--- src/rtl/serial2tcp_loopback.sv ---
// serial2tcp_loopback: echoes every byte accepted on the source stream back
// out on the sink stream through a first-word-fall-through byte FIFO.
// Optional build macro SERIAL2TCP_LOOPBACK_CRLF_EN: every 0x0D leaving the
// FIFO is followed by an inserted 0x0A. The inserted byte never occupies a
// FIFO entry.
module serial2tcp_loopback #(
    parameter int DEPTH = 16
) (
    input  logic       sys_clk,
    input  logic       sys_rst_n,
    input  logic       serial2tcp_source_valid,
    output logic       serial2tcp_source_ready,
    input  logic [7:0] serial2tcp_source_data,
    output logic       serial2tcp_sink_valid,
    input  logic       serial2tcp_sink_ready,
    output logic [7:0] serial2tcp_sink_data
);

    localparam int          AW       = $clog2(DEPTH);
    localparam logic [AW:0] FULL_CNT = (AW+1)'(DEPTH);

    logic [7:0]    mem [DEPTH];
    logic [AW-1:0] wr_ptr;
    logic [AW-1:0] rd_ptr;
    logic [AW:0]   count;
    logic          run;
    logic          push;
    logic          pop;
    logic          fifo_nonempty;

    // Ready comes only from registered state, so it never follows sink_ready
    // combinationally; a full FIFO refuses pushes even while it is popped.
    assign fifo_nonempty           = (count != '0);
    assign serial2tcp_source_ready = run && (count < FULL_CNT);
    assign push                    = serial2tcp_source_valid && serial2tcp_source_ready;

`ifdef SERIAL2TCP_LOOPBACK_CRLF_EN
    typedef enum logic {
        PASS      = 1'b0,
        INSERT_LF = 1'b1
    } lf_state_t;

    lf_state_t state;
    lf_state_t state_nxt;

    // Output FSM state register; reset drops any pending inserted LF.
    always_ff @(posedge sys_clk) begin
        if (!sys_rst_n) begin
            state <= PASS;
        end else begin
            state <= state_nxt;
        end
    end

    // Output selection: FIFO head in PASS, a synthesized LF in INSERT_LF.
    always_comb begin
        state_nxt             = state;
        pop                   = 1'b0;
        serial2tcp_sink_valid = 1'b0;
        serial2tcp_sink_data  = 8'h00;
        case (state)
            PASS: begin
                serial2tcp_sink_valid = fifo_nonempty;
                if (fifo_nonempty) begin
                    serial2tcp_sink_data = mem[rd_ptr];
                end
                pop = fifo_nonempty && serial2tcp_sink_ready;
                if (pop && (mem[rd_ptr] == 8'h0D)) begin
                    state_nxt = INSERT_LF;
                end
            end
            INSERT_LF: begin
                serial2tcp_sink_valid = 1'b1;
                serial2tcp_sink_data  = 8'h0A;
                if (serial2tcp_sink_ready) begin
                    state_nxt = PASS;
                end
            end
            default: state_nxt = PASS;
        endcase
    end
`else
    // Plain pass-through: the FIFO head is the sink byte, zero when empty.
    always_comb begin
        serial2tcp_sink_valid = fifo_nonempty;
        serial2tcp_sink_data  = 8'h00;
        if (fifo_nonempty) begin
            serial2tcp_sink_data = mem[rd_ptr];
        end
        pop = fifo_nonempty && serial2tcp_sink_ready;
    end
`endif

    // FIFO control: pointers wrap modulo DEPTH, occupancy spans 0..DEPTH.
    always_ff @(posedge sys_clk) begin
        if (!sys_rst_n) begin
            run    <= 1'b0;
            wr_ptr <= '0;
            rd_ptr <= '0;
            count  <= '0;
        end else begin
            run <= 1'b1;
            if (push) begin
                wr_ptr <= wr_ptr + 1'b1;
            end
            if (pop) begin
                rd_ptr <= rd_ptr + 1'b1;
            end
            case ({push, pop})
                2'b10:   count <= count + 1'b1;
                2'b01:   count <= count - 1'b1;
                default: count <= count;
            endcase
        end
    end

    // Storage is left unreset; the cleared pointers make old contents unreachable.
    always_ff @(posedge sys_clk) begin
        if (push) begin
            mem[wr_ptr] <= serial2tcp_source_data;
        end
    end

endmodule

--- config.mk ---
export PLATFORM = ihp-sg13g2
export DESIGN_NAME = serial2tcp_loopback
export DESIGN_NICKNAME = d
export VERILOG_FILES = /design/src/rtl/serial2tcp_loopback.sv
export SDC_FILE = /design/constraint.sdc
export NUM_CORES = 1
export LEC_CHECK = 0
export ABC_AREA = 1
export BUFFER_PORTS_ARGS = -buffer_cell sg13g2_buf_2
export CAP_MARGIN = 40
export CORE_ASPECT_RATIO = 2
export CORE_UTILIZATION = 61
export CTS_CLUSTER_SIZE = 4
export DETAILED_ROUTE_END_ITERATION = 10
export GPL_TIMING_DRIVEN = 0
export PLACE_DENSITY = 0.8
export SETUP_SLACK_MARGIN = 0.1
export SLEW_MARGIN = 20
export SYNTH_ARGS = -nofsm -noshare
export SYNTH_HDL_FRONTEND = slang
export SYNTH_SLANG_ARGS = --single-unit
--- constraint.sdc ---
create_clock -name sys_clk -period 1.7 [get_ports sys_clk]
set_clock_uncertainty 0.1 [all_clocks]
set_input_delay 0.085 -clock sys_clk [delete_from_list [all_inputs] [get_ports sys_clk]]
set_output_delay 0.085 -clock sys_clk [all_outputs]
set_load 0.01 [all_outputs]
==> run metrics, run 1 <==
top cell type by total area after synthesis=dfrbpq_1; min Tclk post-route=1.868 ns; Peak Freq=approximately 540 MHz; max-fanout violation count=1; area post-placement=~14000 sq um; Final Hold Fails=0; mux contribution to synthesized area=0%; Setup Viol. Count Final=8; share of the synthesized area in the top cell type=55.80%; die area=33000 sq um; Vias/cell=6.429; critical path class=reg -> out; Compound-Gate Fraction of Synth Area=21.87%; Max Slew Vio Count=0; I/O Buffers=21; layout cell share with drive strength beyond 1=18.62%; P&R area growth vs syn=35.54%; worst skew pair latency=0.37 ns; root buffer cell=buf_8; Avg Cell Area, Syn=15.94 sq um; CP max FO=6; initial core utilization=62.58%; status=finished, violations left; Mapped Cells=804; pre-CTS setup slack=-0.2652 ns; GPL Wtd Cong=0.5278; largest family of logic cells by synthesized area=compound AO/OA/AOI/OAI gates; initial antenna violation count=0; nets=1128; headroom to the max-slew limit=84.63%; I/O Pins=22; Worst Path Arrival=1.68 ns; TritonCTS clock tree=done; period utilization=109.9%; P per Cell Area=656.8 nW/um^2; HPWL after detailed placement=approximately 24 mm; Final ANT Viol Nets=0; simple-gate share of the synthesized area=14.64%; Rows=53; predominant post-synthesis flop cell=dfrbpq_1; dominant cells by area after synthesis=dfrbpq_1 56%, o21ai_1 14%, nand2_1 7.5%, a21oi_1 5.5%, inv_1 3.1%; Post-Syn Area=12820 sq um; failing checks=fanout limit, setup timing; Filler cells=667; sequential element share of the synthesized area=between 50% and 60%; die width=137.5 microns; largest net degree at the start of global routing=17; Total GRT Usage=13.93%; XOR/XNOR Fraction of Synth Area=0.3397%; DRC=0; Leakage=356.8 nW; DR pass1 iterations=5; Worst VDD drop=9349 uV; final instance area=~17000 sq um; distinct cell type count after synthesis=26; Worst Path Required=1.51 ns; CTS clk-pin slew, worst paths=about 0.020 ns; n_taps=0; first-pass GRT wire length=49.33 mm; via count=7252; fin worst setup slack=-0.1684 ns; number of H-tree levels=5; CTS Buf Count=49; most numerous cell in the Yosys netlist=o21ai_1; vias in the first global route=6644; maxcap violations=0; Worst setup SP type=register; total gr overflow=0; Worst-Margin Slew=0.3853 ns; clock sink count=146; antenna diode count=0; Hold WC Path Type=in -> reg; core area=~20000 sq um; Routed Wire Length=between 30 and 40 mm; initial drt markers=roughly 800; number of synthesized register bits=146; RSZ-0062 raised after global routing=yes; crit end category=output port; yosys warns=1; detailed-route wire length per cell=30.62 microns; Synth top cells by count=195 x o21ai_1, 146 x dfrbpq_1, 133 x nand2_1, 78 x a21oi_1, 74 x inv_1; die height=between 200 and 250 microns; clock buffer depth=3
metrics by stage:
stage | total power (W) | cells | util (%) | hold slack (ns) | TNS, ns
2_1_floorplan | 0.006294 | 949 | - | 0.01723 | 0
6_report | 0.01141 | 1128 | 84.83 | 0.07356 | -1.129
4_1_cts | 0.01124 | 1104 | 83.05 | 0.07145 | -0.6953
3_3_place_gp | 0.006808 | 970 | 68.65 | 0.08105 | 0
5_1_grt | 0.01171 | 1128 | 84.83 | 0.06031 | -1.819
3_5_place_dp | 0.006932 | 1019 | 70.39 | 0.08211 | -2.006
state kept, by name, indices dropped and copies added, names as in the netlist, named ones only:
name	count
mem	128
count	5
rd_ptr	4
wr_ptr	4
run	1
timing repair:
action	4_1_cts	5_1_grt
pin swaps	19	24
hold buffers	10	0
endpoints found under the setup margin	100	93
hold endpoints to repair	45	0
setup buffers	12	24
resized for setup	107	32
report_power, final:
group	switching (W)	total (W)	internal [W]
Combinational	0.00125	0.00214	0.000885
Clock	0.00125	0.00406	0.00281
Sequential	0.000132	0.00521	0.00508
Total	0.00264	0.0114	0.00877
critical path, cell delays in order, from the launching register on:
cell and delay (ns):
dfrbpq_2 0.24, buf_8 0.11, buf_16 0.07, buf_16 0.07, buf_16 0.07, buf_8 0.07, a21oi_2 0.03, o21ai_1 0.05
nand3_1 0.13, and2_2 0.14, a221oi_1 0.20, buf_2 0.14
per-layer routing:
| layer | up-vias | wire, microns | part of all wire, % | GRT usage, % |
|---|---|---|---|---|
| Metal5 | - | 144 | 0.42 | 0 |
| Metal1 | 3294 | - | - | - |
| Metal3 | 639 | 10890 | 32 | 15.40 |
| Metal4 | 38 | 6782 | 20 | 7.227 |
| Metal2 | 3281 | 16720 | 48 | 36.88 |
cell families (layout without fill, tap and decap cells):
logic type / Yosys count / after routing
AOI/OAI and AO/OA: 298 / 298
xor gates and xnor gates: 3 / 3
buffers and inverters: 130 / 309
DFF: 146 / 146
other: 1 / 146
and+or+nand+nor: 226 / 226
worst paths after layout:
path | start | end | slack (ns) | cells after the start
setup reg to reg | run | mem[14][7] | 0.17 | 10
hold reg to reg | mem[9][2] | mem[9][2] | 0.19 | 2
setup / recovery | register | serial2tcp_sink_data[7] | -0.17 | 11
hold / removal | serial2tcp_source_valid | wr_ptr[0] | 0.07 | 7
area by class of cell:
cell class              count  area, sq um  share of cell area [%]
plain buffers              52        791.1                   4.553
clock buffers              49         1504                   8.657
clock inverters            14        76.20                  0.4386
inverters                  78        442.7                   2.548
multi-input cells         527         4788                   27.56
flip-flops and latches    146         7156                   41.19
tie cells                 146         1060                   6.099
repair buffers            116         1557                   8.960
layout by cell type, fill, tap and decap left out:
master,count
xnor2_1,3
a21oi_2,13
inv_2,4
nand3_1,26
nand2_1,133
a21o_1,20
and2_2,3
buf_8,59
nor3_2,5
nor2_1,16
a21oi_1,67
nand2b_1,1
nand2b_2,1
buf_4,20
and2_1,3
tiehi,146
dlygate4sd3_1,10
buf_16,26
nor3_1,9
nand2_2,20
inv_4,2
inv_1,86
nor2_2,4
o21ai_1,195
dfrbpq_1,144
nor2b_1,2
dfrbpq_2,2
buf_2,48
nor2b_2,3
buf_1,54
a221oi_1,3
Note: power is estimated with default switching activity, not from simulation.
==> run 2: changes to the inputs <==
- BUFFER_PORTS_ARGS: -buffer_cell sg13g2_buf_2 -> -buffer_cell sg13g2_buf_4
- CORE_MARGIN: not set -> 22
- PLACE_DENSITY: 0.8 -> 0.91
==> run metrics, run 2 (synthesized netlist as in run 1, its figures left out) <==
Worst VDD drop=10970 uV; die height=~250 microns; Total GRT Usage=between 10% and 20%; initial antenna violation count=0; worst skew pair latency=0.37 ns; Setup Viol. Count Final=8; headroom to the max-slew limit=82.81%; CTS Buf Count=49; maxcap violations=0; nets=1171; Leakage=373.2 nW; largest registers=mem x128, count x5; clock sink count=around 150; n_taps=0; Worst-Margin Slew=0.4311 ns; period utilization=119.6%; Largest register FFs=128; Total Power=0.01229 W; Final Hold Fails=0; GPL Wtd Cong=between 0.5 and 0.6; initial drt markers=1448; Max Slew Vio Count=0; DR pass1 iterations=5; TritonCTS clock tree=done; I/O Buffers=21; commonest non-fill, non-tap cell in the layout=o21ai_1; die area=~36000 sq um; DR WL Metal4=13.41 mm; clock buffer depth=3; max-fanout violation count=1; Hold Path Cell Cnt=2; number of H-tree levels=5; Hold WC Path Type=in -> reg; root buffer cell=buf_8; P per Cell Area=678.5 nW/um^2; critical path class=reg -> out; CTS clk-pin slew, worst paths=0.03 ns; layout cell share with drive strength beyond 1=18.70%; via count=around 8800; largest net degree at the start of global routing=17; Routed Wire Length=approximately 48 mm; Worst Path Arrival=around 1.9 ns; worst r2r src=run; fin worst setup slack=-0.3327 ns; die width=146.5 microns; I/O Pins=22; min Tclk post-route=between 2 and 2.5 ns; CP max FO=8; Final Hold Slack=between 0.08 and 0.09 ns; P&R area growth vs syn=41.33%; Worst setup SP type=register; Peak Freq=roughly 490 MHz; wire length on Metal3=14.42 mm; crit end category=output port; status=finished, violations left; Vias/cell=7.536; antenna diode count=0; Worst Path Required=1.51 ns; initial core utilization=61.42%; most frequent cells in the layout=195 x o21ai_1, 146 x tiehi, 144 x dfrbpq_1, 133 x nand2_1, 91 x buf_1; DRC=0; failing checks=fanout limit, setup timing; most flop-heavy register=mem; HPWL after detailed placement=23.97 mm; total gr overflow=0; core area=20870 sq um; pre-CTS setup slack=-0.2436 ns; first-pass GRT wire length=59.44 mm; RSZ-0062 raised after global routing=yes; Rows=54; HP Start=sys_rst_n; hold worst-path end=run; Metal2 WL=19.43 mm; vias in the first global route=7452; reg2reg end=mem[3][4]; detailed-route wire length per cell=40.98 microns; FF-to-FF path depth=10; Final ANT Viol Nets=0; r2r setup slk=~0.07 ns
-- run 2: changes by cell type in the layout (fill, tap and decap cells not counted), moves of 3 or more --
cell / before / now
buf_1: 54 / 91
buf_2: 48 / 28
buf_4: 20 / 33
buf_8: 59 / 66
buf_16: 26 / 32
a21oi_1: 67 / 64
a21oi_2: 13 / 16
-- run 2: how the worst max path moves through the flow --
stage / from / to / slack, ns / cells past startpoint
2_1_floorplan: count[0] / count[4] / 0.45 / 10
5_1_grt: register / serial2tcp_sink_data[0] / -0.33 / 8
3_5_place_dp: register / serial2tcp_sink_data[5] / -0.24 / 10
6_report: register / serial2tcp_sink_data[0] / -0.33 / 8
3_3_place_gp: register / serial2tcp_sink_data[6] / 0.09 / 8
4_1_cts: register / serial2tcp_sink_data[6] / -0.12 / 8
-- run 2: power by group --
part | internal, W | total [W] | switching, W
Combinational | 0.00119 | 0.00284 | 0.00164
Clock | 0.00282 | 0.00420 | 0.00138
Sequential | 0.00507 | 0.00526 | 0.000184
-- run 2: metal layers --
layer	track usage, %	share of wire [%]	up-vias
Metal4	9.529	28	149
Metal2	40.49	40	4022
Metal3	16.55	30	1270
Metal1	-	-	3384
Metal5	0	1.5	-
-- run 2: worst max-delay path, cell delays in order (launching register included) --
cell      delay [ns]
dfrbpq_2        0.19
buf_8           0.09
buf_1           0.16
buf_8           0.14
a21oi_1         0.09
o21ai_1         0.10
nand3_1         0.18
a221oi_1        0.33
buf_4           0.19
-- run 2: what timing repair did --
action / CTS / global route
pin swaps: 30 / 31
setup buffers: 24 / 55
hold endpoints to repair: 50 / 0
gates resized for setup: 122 / 52
setup endpoints to repair: 106 / 103
hold buffers: 10 / 0
-- run 2: cell type report --
cell class	count	area, sq um
Timing Repair Buffer	159	2177
Sequential cell	146	7156
Inverter	78	448.2
Fill cell	533	2752
Tie cell	146	1060
Buffer	52	883.6
Clock buffer	49	1504
Multi-Input combinational cell	527	4812
Clock inverter	14	76.20
-- run 2: through the flow --
stage | cells | util [%] | setup TNS (ns) | cell area (sq um)
2_1_floorplan | 949 | - | 0 | 13870
3_3_place_gp | 970 | 67.93 | 0 | 14180
3_5_place_dp | 1019 | 69.63 | -2.733 | 14530
4_1_cts | 1116 | 82.79 | -0.6245 | 17280
5_1_grt | 1171 | 86.81 | -1.875 | 18120
6_report | 1171 | 86.81 | -1.668 | 18120
==> run 3: changes to the inputs <==
--- a/config.mk
+++ b/config.mk
@@ -13,2 +13,3 @@
 export CORE_UTILIZATION = 61
+export CTS_CLUSTER_DIAMETER = 150
 export CTS_CLUSTER_SIZE = 4
==> constraint.sdc (replaced) <==
create_clock -name sys_clk -period 1.7 [get_ports sys_clk]
set_clock_uncertainty 0.1 [all_clocks]
set_input_delay 0.425 -clock sys_clk [delete_from_list [all_inputs] [get_ports sys_clk]]
set_output_delay 0.425 -clock sys_clk [all_outputs]
set_load 0.01 [all_outputs]
==> run metrics, run 3 (synthesized netlist as in run 1, its figures left out) <==
status=finished, violations left; failing checks=fanout limit, setup timing; Peak Freq=417.8 MHz; commonest non-fill, non-tap cell in the layout=o21ai_1; fin util=84.28%; crit end category=output port; core area=20870 sq um; min Tclk post-route=2.394 ns; root buffer cell=buf_8; busiest grt layer=Metal2; vias in the first global route=7217; via count=8390; antenna diode count=0; Routed Wire Length=44.85 mm; most frequent cells in the layout=195 x o21ai_1, 146 x tiehi, 144 x dfrbpq_1, 133 x nand2_1, 87 x inv_1; most flop-heavy register=mem; RSZ-0062 raised after global routing=yes; critical path's largest stage delay=between 0.2 and 0.25 ns; Worst Path Arrival=1.87 ns; P per Cell Area=688.3 nW/um^2; GPL Wtd Cong=0.5400; maxcap violations=0; reg2reg end=mem[3][6]; period utilization=140.8%; critical path class=reg -> out; Setup TNS Final=-4.671 ns; max-fanout violation count=1; worst r2r src=run; Total GRT Usage=14.90%; initial antenna violation count=0; Worst VDD drop=17420 uV; die width=146.5 microns; Final ANT Viol Nets=0; initial core utilization=61.42%; initial drt markers=1247; total gr overflow=0; Worst Path Required=approximately 1.2 ns; CP delay by family, top=buffers and inverters; largest net degree at the start of global routing=17; die height=249.0 microns; Hold Path Cell Cnt=1; I/O Pins=22; Setup Viol. Count Final=8; Levels on crit path=11; FF-to-FF path depth=11; clock sink count=146; DRC=0; Crit path top cell by count=buf_16; worst skew pair latency=0.37 ns; Max Slew Vio Count=0; headroom to the max-slew limit=between 80% and 90%; slowest CP cell=a221oi_1; first-pass GRT wire length=57.30 mm; fin worst setup slack=-0.6936 ns; CTS Buf Count=49; Leakage=just under 400 nW; detailed-route wire length per cell=just under 40 microns; crit path buf inv count=6; GRT Metal4 Usage=9.145%; P&R area growth vs syn=37.21%; number of H-tree levels=5; CP max FO=6; HPWL after detailed placement=23.97 mm; r2r setup slk=roughly 0.07 ns; largest registers=mem x128, count x5; Worst-Margin Slew=around 0.4 ns; Worst setup SP type=register; Vias/cell=7.340; Largest register FFs=128; clock buffer depth=3; Metal3 Resource Use GR=16.04%; I/O Buffers=21; Final Hold Fails=0; layout cell share with drive strength beyond 1=18.37%; Final Hold Slack=0.04619 ns; n_taps=0; nets=1143; CP endpoint=serial2tcp_sink_data[0]; DR pass1 iterations=5; CTS clk-pin slew, worst paths=0.03 ns; die area=around 36000 sq um; Rows=54; TritonCTS clock tree=done; Hold WC Path Type=in -> reg; crit-path cells=buf_8 > buf_16 > buf_16 > buf_16 > buf_8 > a21oi_2 > o21ai_1 > nand3_1 > and2_2 > a221oi_1 > buf_4; Metal2 usage=38.49%
## run 3: where the power goes
group | switching (W) | internal, W
Combinational | 0.00155 | 0.00112
Clock | 0.00137 | 0.00282
Sequential | 0.000173 | 0.00507
## run 3: per-stage QoR
stage / worst slack [ns] / std cells / instance area, sq um / total power, W
final: -0.6936 / 1143 / 17590 / 0.01211
after global routing: -0.7362 / 1143 / 17590 / 0.01232
after CTS: -0.4559 / 1106 / 17120 / 0.01153
after detailed placement: -0.5836 / 1019 / 14530 / 0.007044
after global placement: -0.2475 / 970 / 14180 / 0.006885
after floorplan: 0.2904 / 949 / 13870 / 0.006294
## run 3: layout make-up
type / instances / area (sq um)
plain buffers: 52 / 774.7
fillers: 594 / 3280
tie cells: 146 / 1060
clock buffers: 49 / 1504
clock inverters: 14 / 76.20
repair buffers: 131 / 1794
inverters: 78 / 448.2
multi-input cells: 527 / 4776
flip-flops and latches: 146 / 7156
## run 3: timing repair
item | 4_1_cts | 5_1_grt
setup buffers | 24 | 37
resized for setup | 122 | 28
pin swaps | 30 | 22
endpoints found under the setup margin | 106 | 88
cloned | 0 | 0
hold buffers | 0 | 0
## run 3: worst min-delay path by stage
stage | endpoint | start
6_report | run | sys_rst_n
5_1_grt | run | sys_rst_n
4_1_cts | run | sys_rst_n
3_5_place_dp | mem[8][6] | mem[8][6]
3_3_place_gp | register | rd_ptr[3]
2_1_floorplan | register | rd_ptr[3]
## run 3: layer usage
layer	part of all wire, %	wire, microns
Metal2	40	17960
Metal3	31	13890
Metal5	1.2	537
Metal4	28	12460
